[src/rtl/cpu_types_pkg.sv]
// Shared CPU types: RAM handshake states, word type and arbiter states.
// Used by memory_arbiter and arb_req_latch.
package cpu_types_pkg;

    localparam int ADDR_WIDTH = 32;
    localparam int DATA_WIDTH = 32;

    typedef logic [DATA_WIDTH-1:0] word_t;

    typedef enum logic [1:0] {
        FREE   = 2'd0,
        BUSY   = 2'd1,
        ACCESS = 2'd2,
        ERROR  = 2'd3
    } ramstate_t;

    typedef logic [1:0] arb_state_t;

    localparam arb_state_t IDLE   = 2'd0;
    localparam arb_state_t DGRANT = 2'd1;
    localparam arb_state_t IGRANT = 2'd2;

endpackage

[src/rtl/arb_req_latch.sv]
// Holds the address/data/op of the granted requester and drives the RAM
// side from those registers so requester changes during a grant are ignored.
module arb_req_latch
    import cpu_types_pkg::*;
#(
    parameter int ADDR_W = ADDR_WIDTH,
    parameter int DATA_W = DATA_WIDTH
) (
    input  logic              CLK,
    input  logic              nRST,
    input  logic              i_load_d,
    input  logic              i_load_i,
    input  logic              i_active,
    input  logic [ADDR_W-1:0] i_daddr,
    input  logic [DATA_W-1:0] i_dstore,
    input  logic              i_dren,
    input  logic              i_dwen,
    input  logic [ADDR_W-1:0] i_iaddr,
    output logic              o_ramREN,
    output logic              o_ramWEN,
    output logic [ADDR_W-1:0] o_ramaddr,
    output logic [DATA_W-1:0] o_ramstore
);

    logic [ADDR_W-1:0] r_addr;
    logic [DATA_W-1:0] r_data;
    logic              r_ren;
    logic              r_wen;

    // Capture the winning request at arbitration time.
    always_ff @(posedge CLK) begin
        if (!nRST) begin
            r_addr <= '0;
            r_data <= '0;
            r_ren  <= 1'b0;
            r_wen  <= 1'b0;
        end else if (i_load_d) begin
            r_addr <= i_daddr;
            r_data <= i_dstore;
            r_ren  <= i_dren;
            r_wen  <= i_dwen;
        end else if (i_load_i) begin
            r_addr <= i_iaddr;
            r_data <= '0;
            r_ren  <= 1'b1;
            r_wen  <= 1'b0;
        end
    end

    assign o_ramREN   = i_active & r_ren;
    assign o_ramWEN   = i_active & r_wen;
    assign o_ramaddr  = r_addr;
    assign o_ramstore = r_data;

endmodule

[src/rtl/memory_arbiter.sv]
// Arbitrates the single-ported RAM between fetch and data paths, data first.
// Optional fetch starvation guard: define MEMORY_ARBITER_STARVE_GUARD_EN.
module memory_arbiter
    import cpu_types_pkg::*;
#(
    parameter int ADDR_W       = ADDR_WIDTH,
    parameter int DATA_W       = DATA_WIDTH,
    parameter int STARVE_LIMIT = 4
) (
    input  logic              CLK,
    input  logic              nRST,
    input  logic              iREN,
    input  logic [ADDR_W-1:0] iaddr,
    output logic [DATA_W-1:0] iload,
    output logic              iwait,
    input  logic              dREN,
    input  logic              dWEN,
    input  logic [ADDR_W-1:0] daddr,
    input  logic [DATA_W-1:0] dstore,
    output logic [DATA_W-1:0] dload,
    output logic              dwait,
    output logic              ramREN,
    output logic              ramWEN,
    output logic [ADDR_W-1:0] ramaddr,
    output logic [DATA_W-1:0] ramstore,
    input  logic [DATA_W-1:0] ramload,
    input  ramstate_t         ramstate,
    output logic [15:0]       grant_cnt
);

    arb_state_t  r_state;
    arb_state_t  w_next;
    logic [15:0] r_cnt;
    logic        w_dreq;
    logic        w_d_done;
    logic        w_i_done;
    logic        w_i_abort;
    logic        w_pick_i;
    logic        w_load_d;
    logic        w_load_i;

    assign w_dreq    = dREN | dWEN;
    assign w_d_done  = (r_state == DGRANT) && (ramstate == ACCESS);
    assign w_i_done  = (r_state == IGRANT) && (ramstate == ACCESS) && iREN;
    assign w_i_abort = (r_state == IGRANT) && !iREN;

`ifdef MEMORY_ARBITER_STARVE_GUARD_EN
    localparam logic [2:0] LIMIT = 3'(STARVE_LIMIT);

    logic [2:0] r_starve;

    // Count data wins while a fetch waits; saturates, cleared by any fetch end.
    always_ff @(posedge CLK) begin
        if (!nRST) begin
            r_starve <= '0;
        end else if (w_i_done || w_i_abort) begin
            r_starve <= '0;
        end else if (w_d_done && iREN && r_starve != 3'd7) begin
            r_starve <= r_starve + 3'd1;
        end
    end

    assign w_pick_i = iREN && (!w_dreq || (r_starve >= LIMIT));
`else
    assign w_pick_i = iREN && !w_dreq;
`endif

    assign w_load_i = (r_state == IDLE) && w_pick_i;
    assign w_load_d = (r_state == IDLE) && w_dreq && !w_pick_i;

    // Next-state selection for the grant FSM.
    always_comb begin
        w_next = r_state;
        case (r_state)
            IDLE: begin
                if (w_load_d)      w_next = DGRANT;
                else if (w_load_i) w_next = IGRANT;
            end
            DGRANT: if (w_d_done) w_next = IDLE;
            IGRANT: if (w_i_done || w_i_abort) w_next = IDLE;
            default: w_next = IDLE;
        endcase
    end

    // State register.
    always_ff @(posedge CLK) begin
        if (!nRST) r_state <= IDLE;
        else       r_state <= w_next;
    end

    // Completed-access counter; aborts are not counted, wraps naturally.
    always_ff @(posedge CLK) begin
        if (!nRST)                     r_cnt <= '0;
        else if (w_d_done || w_i_done) r_cnt <= r_cnt + 16'd1;
    end

    arb_req_latch #(
        .ADDR_W(ADDR_W),
        .DATA_W(DATA_W)
    ) u_latch (
        .CLK        (CLK),
        .nRST       (nRST),
        .i_load_d   (w_load_d),
        .i_load_i   (w_load_i),
        .i_active   (r_state != IDLE),
        .i_daddr    (daddr),
        .i_dstore   (dstore),
        .i_dren     (dREN),
        .i_dwen     (dWEN),
        .i_iaddr    (iaddr),
        .o_ramREN   (ramREN),
        .o_ramWEN   (ramWEN),
        .o_ramaddr  (ramaddr),
        .o_ramstore (ramstore)
    );

    assign iwait     = !w_i_done;
    assign dwait     = !w_d_done;
    assign iload     = w_i_done ? ramload : '0;
    assign dload     = w_d_done ? ramload : '0;
    assign grant_cnt = r_cnt;

endmodule

[config.mk]
export PLATFORM = ihp-sg13g2
export DESIGN_NAME = memory_arbiter
export DESIGN_NICKNAME = d
export VERILOG_FILES = /design/src/rtl/cpu_types_pkg.sv /design/src/rtl/arb_req_latch.sv /design/src/rtl/memory_arbiter.sv
export SDC_FILE = /design/constraint.sdc
export NUM_CORES = 1
export LEC_CHECK = 0
export BUFFER_PORTS_ARGS = -buffer_cell sg13g2_buf_2
export CAP_MARGIN = 5
export CELL_PAD_IN_SITES_DETAIL_PLACEMENT = 1
export CELL_PAD_IN_SITES_GLOBAL_PLACEMENT = 2
export CORE_ASPECT_RATIO = 0.6
export CORE_UTILIZATION = 28
export CTS_CLUSTER_SIZE = 6
export DETAILED_ROUTE_END_ITERATION = 7
export PLACE_DENSITY_LB_ADDON = 0.1
export SLEW_MARGIN = 0
export SYNTH_ARGS = -nofsm -noshare
export SYNTH_HDL_FRONTEND = slang
export SYNTH_SLANG_ARGS = --single-unit
[constraint.sdc]
create_clock -name CLK -period 1.8 [get_ports CLK]
set_clock_uncertainty 0.2 [all_clocks]
set_input_delay 0.18 -clock CLK [delete_from_list [all_inputs] [get_ports CLK]]
set_output_delay 0.18 -clock CLK [all_outputs]
set_load 0.05 [all_outputs]
-- Word-level counts from Yosys, hierarchy flattened
Index checks and enable logic that the tools add are counted.
- bitwise logic cells: 3
- equal/unequal tests: 6
- muxes and demuxes: 15
- reduce and logical (&&, ||, !) cells: 19
- $add $sub $neg: 1
- operators by type and width (operator ; number):
    two-way mux 32 bit ; 6
    adder 16 x 1 -> 16 bit, second input constant ; 1
    logical AND 1 bit ; 8
    two-way mux 2 bit ; 4
    one-hot mux 2 bit (3 select lines) ; 1
    zero test 1 bit ; 5
    == test 2 bit, second input constant ; 2
    two-way mux 1 bit ; 4
    nonzero test 2 bit ; 2
    inequality test 3 x 1 -> 1 bit, second input constant ; 1
    AND reduction 3 bit ; 1
    AND 1 bit ; 2
    == test 2 x 1 -> 1 bit, second input constant ; 1
    zero test 2 bit ; 1
    logical OR 1 bit ; 2
    inequality test 2 x 1 -> 1 bit, second input constant ; 1
    inequality test 2 bit, second input constant ; 1
    bitwise OR 1 bit ; 1
- register bits after elaboration: 84
- input bits: 135
- logic and storage cells: 50
- output and inout bits: 148

-- Longest topological paths before layout
Gate-level depths: netlist of run 1.
- word-level depth: 7
- depth in mapped cells: 8
- depth with buffers taken out: 4

-- Cells and area by module
Synthesis of run 1 repeated with hierarchy kept, for this count alone.
- cell total of the unflattened synthesis: 526
- area, all modules: 8551.8 um^2
- modules (own cells, without submodules) (module ; times used ; cells each ; sequential area each (um^2) ; area each (um^2)):
    arb_req_latch ; 1 ; 333 ; 3233.3 ; 5995.3
    memory_arbiter ; 1 ; 193 ; 881.8 ; 2556.5

-- Worst setup path after synthesis of run 1
No wires, ideal clock.
- path type: flip-flop to flip-flop
- start point: register r_cnt[0], in the netlist grant_cnt[0]
- end point: register r_cnt[13], in the netlist grant_cnt[13]
- arrival time: 1.145 ns
- cell stages (with the launch flop): 6
- setup slack: 0.333 ns
- library setup time: 0.122 ns
- required time: 1.478 ns
- period minus slack after synthesis: 1.467 ns
- path buffers: 1
- cell sequence: dfrbpq_1 > and2_2 > nand4_1 > buf_4 > nor4_2 > mux2_1
- cells in the longest elaborated chain, start to end: 1
- RTL lines (what ; line ; RTL):
    from (decl) ; memory_arbiter.sv:33 ; logic [15:0] r_cnt;
    from (signal assigned) ; memory_arbiter.sv:94 ; else if (w_d_done || w_i_done) r_cnt <= r_cnt + 16'd1;
    adder 16 x 1 -> 16 bit ; memory_arbiter.sv:94 ;
No other way between the ends.
A chain may end at the register's enable or synchronous reset.

-- Final worst setup path of run 1
- start point: input port dREN
- end point: register u_latch.r_addr[5], in the netlist u_latch.o_ramaddr[5]
- cells in the longest elaborated chain, start to end: 6
- elaborated cells on any way between the ends: 9
- those cells by class: mux (1); bitwise (1); reduce/logical (7)
- RTL lines (what ; line ; RTL):
    from (decl) ; memory_arbiter.sv:16 ; input logic dREN,
    bitwise OR 1 bit * ; memory_arbiter.sv:42 ; assign w_dreq = dREN | dWEN;
    zero test 1 bit ; memory_arbiter.sv:65 ; assign w_pick_i = iREN && !w_dreq;
    logical AND 1 bit ; memory_arbiter.sv:65 ;
    zero test 1 bit ; memory_arbiter.sv:69 ; assign w_load_d = (r_state == IDLE) && w_dreq && !w_pick_i;
    logical AND 1 bit ; memory_arbiter.sv:69 ;
    two-way mux 32 bit or nonzero test 2 bit (tied branches) ; n/a ;
    to (signal assigned) ; arb_req_latch.sv:38 ; r_addr <= i_daddr;
    to (signal assigned) ; arb_req_latch.sv:43 ; r_addr <= i_iaddr;
    to (decl) ; arb_req_latch.sv:25 ; logic [ADDR_W-1:0] r_addr;
Every way passes the cells marked *; elsewhere a longest branch is shown, timed or not.

==> impl_results.md, run 1 <==
- Outcome: complete, but fails checks
- Failing checks: fanout limit
- Full die area: 44000 µm²
- N_diodes: 0
- WL Metal4: 426 µm
- CP Launch Point: dREN
- Metal2 wire length: 18200 µm
- Input/output buffers: 282
- Ports: 283
- Setup ws final: 0.0889 ns
- GRT Residual Overflow: 0
- TritonCTS clock tree: built
- Reg2Reg Setup Slack: 0.14 ns
- Vias/cell: 5.25
- Pin count of the biggest net entering global routing: 17
- Mapped Cells: 533
- Worst Reg-to-Reg Cells: 6
- DRT iter0 DRCs: 188
- Internal power: 0.00451 W
- Chip Height: 170 µm
- Fin Hold WS: 0.0310 ns
- Combinational power share: 0.190
- CP Capture Type: register
- Fmax: 584 MHz
- Register area: 4120 µm²
- CP max stage cell: dlygate4sd3_1
- Arr. time, crit path: 1.67 ns
- CP Buf/Inv Count: 4
- DRC Markers: 0
- Synth Register Bits: 84
- Worst path max stage delay: 0.38 ns
- Sequential share of the synthesized area: 0.486
- Synth cell types: 31
- # fillers: 2124
- Area leader, netlist: dfrbpq_1
- Cell family with most CP delay: buffers and inverters
- Min Tclk post-route: 1.71 ns
- H-tree Lvls: 4
- Final Hold Fails: 0
- Core area: 29700 µm²
- Global-route wire length before repair: 46200 µm
- Post-synth top area share: 0.486
- Via count: 5547
- Reg clk slew, reported paths: 0.03 ns
- DP HPWL: 24200 µm
- Setup slack at placement: 0.214 ns
- Min-delay src: ramstate[0]
- Pre-Repair DR Iteration Count: 4
- Drt wl/cell: 29.9 µm
- Vias in the first global route: 5972
- Drt total wl: 31600 µm
- Slew Viols, Final: 0
- # rows: 35
- RSZ-0062 raised after global routing: true
- Sw frac: 0.231
- Seq pwr share: 0.471
- Main area contributors after synthesis: dfrbpq_1 49%, and2_1 8.3%, nor2_1 6.9%
- FF-to-FF Start: r_state[1]
- Req. time, crit path: 1.76 ns
- Placer Congestion: 0.571
- Inserted Clock Buffers: 17
- Slew HR: 0.912
- Final setup vio count: 0
- Largest buffer count on any clock path: 2
- Post-route ant nets: 0
- Critical path class: in -> reg
- CP Launch Type: input port
- Clock share of power: 0.339
- CP Depth: 8
- Root buffer cell: buf_8
- Multi-input logic area: 3760 µm²
- Worst-margin pin slew: 0.220 ns
- VDD IR max: 0.00415 V
- Power per cell area: 411 nW/µm²
- Leakage: 965 nW
- Max FO, Critical Path: 8
- TritonCTS Sinks: 84
- Post-Syn Area: 8470 µm²
- Tcrit/Tclk final: 0.951
- Clock network latency to the later pin of the worst-skew pair: 0.29 ns
- Final net count: 1182
- WL Metal3: 13000 µm
- Max Cap Viol: 0
- Top_reg_cell synth: dfrbpq_1
- CP Cell Sequence: dlygate4sd3_1, buf_2, or2_1, buf_2, nand3_1, and3_1, dlygate4sd3_1, nor3_1
- Pins over their fanout limit: 1
- Sw power: 0.00136 W
- Reg-to-reg endpoint: u_latch.o_ramaddr[5]
- Initial antenna violation count: 0
- Share of cells above drive strength 1: 0.317
- Starting Density: 0.285
- N_taps: 0
- Synth warn: 1
- Hold Path Class: in -> reg
- Die Width: 259 µm
- Area Growth Syn to Fin: 68.9%
- Syn avg cell area: 15.9 µm²
- Global Route Usage Sum: 0.0932
- Worst Setup EP: u_latch.o_ramaddr[5]
==> timing repair <==
| action | 4_1_cts | 5_1_grt |
|---|---|---|
| endpoints found under the setup margin | 15 | 46 |
| hold buffers | 101 | 0 |
| endpoints found under the hold margin | 68 | 0 |
| gates resized for setup | 0 | 9 |
| pin swaps | 2 | 3 |
| setup buffers | 3 | 6 |
==> how the worst min path moves through the flow <==
stage / end / depth (start not counted)
final: grant_cnt[4] / 5
after global placement: u_latch.r_ren / 2
after global routing: grant_cnt[4] / 5
after CTS: grant_cnt[4] / 5
after floorplan: u_latch.r_ren / 2
after detailed placement: u_latch.r_wen / 2
==> cells by family (layout without fill, tap and decap cells) <==
group,after synthesis,count (layout),share of synthesized area
flops,84,84,0.486
buf+inv,63,504,0.0699
simple gates,285,285,0.316
xor+xnor,1,1,0.00171
other cells,1,84,0.000857
compound gates,87,87,0.100
mux,12,12,0.0257
==> cell usage in the layout (no fill, tap or decap), types with 2 or more instances in the layout <==
cell,instances
a21oi_1,12
a22oi_1,32
and2_1,77
and3_1,29
buf_1,65
buf_16,17
buf_2,291
buf_4,3
buf_8,5
dfrbpq_1,82
dfrbpq_2,2
dlygate4sd3_1,101
inv_1,21
mux2_1,12
nand2_1,7
nand2b_1,2
nand3_1,30
nand3b_1,5
nand4_1,3
nor2_1,81
nor2_2,3
nor3_1,29
nor3_2,7
nor4_2,3
o21ai_1,42
or2_1,2
or3_1,3
tiehi,84
==> power by group through the flow <==
stage	Clock [W]	Combinational (W)	Sequential (W)
after floorplan	0	0.000384	0.00299
after global placement	0	0.000951	0.00278
after detailed placement	0	0.000962	0.00279
after CTS	0.00205	0.00111	0.00276
after global routing	0.00213	0.00120	0.00277
final	0.00199	0.00112	0.00276
==> cell usage after synthesis (all sizes together) (10+ instances only) <==
cell type	number
and3	29
dfrbpq	84
nor2	84
o21ai	42
a21oi	13
inv	10
and2	78
nor3	36
mux2	12
a22oi	32
nand3	30
buf	53
==> worst min-delay path, stage by stage <==
cell,delay [ns]
buf_2,0.06
nor2b_2,0.04
nand4_1,0.06
or3_1,0.08
a21oi_1,0.06
==> registers in the layout, indices dropped and copies added, names as in the netlist <==
signal / flops
grant_cnt: 16
u_latch.r_wen: 1
u_latch.o_ramaddr: 32
u_latch.r_ren: 1
u_latch.o_ramstore: 32
r_state: 2
==> routing by layer <==
metal | global-route usage | part of all wire | vias up
Metal1 | - | - | 2839
Metal2 | 0.246 | 0.58 | 2640
Metal3 | 0.140 | 0.41 | 68
Metal4 | 0.000504 | 0.013 | 0
Metal5 | 0 | 0 | -
==> per-stage QoR <==
step / std cells / power, W / util / area, µm² / TNS [ns]
2_1_floorplan: 616 / 0.00338 / - / 9070 / 0
3_3_place_gp: 919 / 0.00373 / 0.396 / 11700 / 0
3_5_place_dp: 919 / 0.00375 / 0.396 / 11700 / 0
4_1_cts: 1052 / 0.00592 / 0.480 / 14200 / 0
5_1_grt: 1057 / 0.00610 / 0.482 / 14300 / -0.201
6_report: 1057 / 0.00587 / 0.482 / 14300 / 0
==> cell type report <==
| cell class | instances | area share |
|---|---|---|
| Inverter | 10 | 0.00393 |
| Clock inverter | 12 | 0.00457 |
| Multi-Input combinational cell | 385 | 0.263 |
| Clock buffer | 17 | 0.0524 |
| Tie cell | 84 | 0.0426 |
| Sequential cell | 84 | 0.288 |
| Timing Repair Buffer | 465 | 0.346 |
No activity file was read; power rests on OpenSTA's default activity.
==> run 2, diff against run 1 <==
Settings changed: MAX_ROUTING_LAYER from default to Metal4.
==> run 2 against run 1 <==
- the flow still finishes with violations (fanout limit)
- die area unchanged
- clock-buffer cell count unchanged
- worst setup slack better by 0.0023 ns
- via count up 0.85%
- cell count down 0.28%
- global-route usage up 3.7 points
- first-iteration DRC count up 1.6%
- clock power about the same
- largest power group unchanged
- highest routed layer unchanged
==> impl_results.md, run 2 (synthesis results as in run 1) <==
- Drt total wl: 31600 µm
- CP Capture Type: register
- Via count: 5594
- Max FO, Critical Path: 8
- Critical path class: in -> reg
- Worst Reg-to-Reg Cells: 6
- Final net count: 1179
- Min Tclk post-route: 1.71 ns
- GRT Residual Overflow: 0
- TritonCTS clock tree: built
- Pin count of the biggest net entering global routing: 17
- Hold endpoint: grant_cnt[4]
- TritonCTS Sinks: 84
- Reg clk slew, reported paths: 0.03 ns
- # fillers: 2126
- Pins over their fanout limit: 1
- Area Growth Syn to Fin: 68.7%
- Root buffer cell: buf_8
- Drt wl/cell: 29.9 µm
- CP Launch Type: input port
- Tcrit/Tclk final: 0.949
- Core area: 29700 µm²
- DP HPWL: 24200 µm
- Final setup vio count: 0
- N_diodes: 0
- DRC Markers: 0
- Chip Height: 170 µm
- Pre-Repair DR Iteration Count: 4
- Outcome: complete, but fails checks
- Req. time, crit path: 1.76 ns
- Multi-input logic area: 3760 µm²
- Die Width: 259 µm
- Inserted Clock Buffers: 17
- Reg2Reg Setup Slack: 0.14 ns
- Fmax: 585 MHz
- Min-delay src: ramstate[0]
- Share of cells above drive strength 1: 0.318
- VDD IR max: 0.00416 V
- Leakage: 967 nW
- Register area: 4120 µm²
- Ports: 283
- Arr. time, crit path: 1.67 ns
- Worst-margin pin slew: 0.221 ns
- Final Hold Fails: 0
- Clock network latency to the later pin of the worst-skew pair: 0.29 ns
- Commonest non-fill, non-tap cell in the layout: buf_2
- Failing checks: fanout limit
- Vias in the first global route: 6025
- Max Cap Viol: 0
- Global Route Usage Sum: 0.130
- # rows: 35
- Post-route ant nets: 0
- Hold Path Class: in -> reg
- N_taps: 0
- Placer Congestion: 0.716
- Reg-to-reg endpoint: u_latch.o_ramaddr[5]
- Setup ws final: 0.0912 ns
- Initial antenna violation count: 0
- Global-route wire length before repair: 46500 µm
- Hold Crit Depth: 5
- Setup_tns: 0 ns
- Vias/cell: 5.31
- Power per cell area: 412 nW/µm²
- Starting Density: 0.285
- Setup slack at placement: 0.214 ns
- Input/output buffers: 282
- Slew Viols, Final: 0
- DRT iter0 DRCs: 191
- H-tree Lvls: 4
- FF-to-FF Start: r_state[1]
- Full die area: 44000 µm²
- Most frequent cells in the layout: 291 x buf_2, 101 x dlygate4sd3_1, 84 x tiehi
- Largest buffer count on any clock path: 2
- Slew HR: 0.912
==> run 2: changes by cell type in the layout (fill, tap and decap cells not counted) <==
cell,change
buf_1,-3
==> run 2: layout make-up <==
cell class	count	area share
tie cells	84	0.0427
clock inverters	12	0.00457
clock buffers	17	0.0525
multi-input cells	385	0.263
flip-flops and latches	84	0.288
repair buffers	462	0.345
inverters	10	0.00394
==> run 2: stage by stage <==
stage / cells / utilization / cell area (µm²) / hold slack, ns / total power (W)
floorplan: 616 / - / 9070 / 0.0692 / 0.00338
global placement: 919 / 0.396 / 11700 / 0.0874 / 0.00373
detailed placement: 919 / 0.396 / 11700 / 0.0956 / 0.00375
CTS: 1052 / 0.480 / 14200 / 0.00791 / 0.00592
global route: 1054 / 0.481 / 14300 / 0.0109 / 0.00610
finish: 1054 / 0.481 / 14300 / 0.0305 / 0.00588
==> run 2: routing by layer <==
| layer | GRT usage | vias up | wire length, µm |
|---|---|---|---|
| Metal5 | - | - | 0 |
| Metal4 | 0.000504 | 0 | 644 |
| Metal3 | 0.139 | 95 | 13000 |
| Metal2 | 0.246 | 2664 | 17900 |
| Metal1 | - | 2835 | - |
==> run 2: repair_timing <==
action / CTS / global route
hold endpoints to repair: 68 / 0
setup buffers: 3 / 3
pin swaps: 2 / 2
hold buffers: 101 / 0
gates resized for setup: 0 / 9
endpoints found under the setup margin: 15 / 46
==> run 2: worst max path at each step <==
stage / start / end / slack (ns) / cells after the start
2_1_floorplan: grant_cnt[0] / grant_cnt[13] / 0.33 / 5
3_3_place_gp: iREN / iload[5] / 0.25 / 7
3_5_place_dp: iREN / iload[2] / 0.21 / 7
4_1_cts: dREN / u_latch.o_ramaddr[2] / 0.03 / 8
5_1_grt: r_state[0] / iload[4] / -0.01 / 6
6_report: dREN / u_latch.o_ramaddr[5] / 0.09 / 8
==> run 2: power breakdown <==
| group | internal, W | total [W] | switching [W] |
|---|---|---|---|
| clock network | 0.00135 | 0.00200 | 0.000651 |
| registers | 0.00271 | 0.00276 | 0.0000544 |
| logic | 0.000456 | 0.00112 | 0.000660 |
| total | 0.00451 | 0.00588 | 0.00136 |
==> run 2: critical path: stages <==
cell	delay (ns)
dlygate4sd3_1	0.37
buf_2	0.10
or2_1	0.17
buf_2	0.18
nand3_1	0.12
and3_1	0.10
dlygate4sd3_1	0.37
nor3_1	0.07
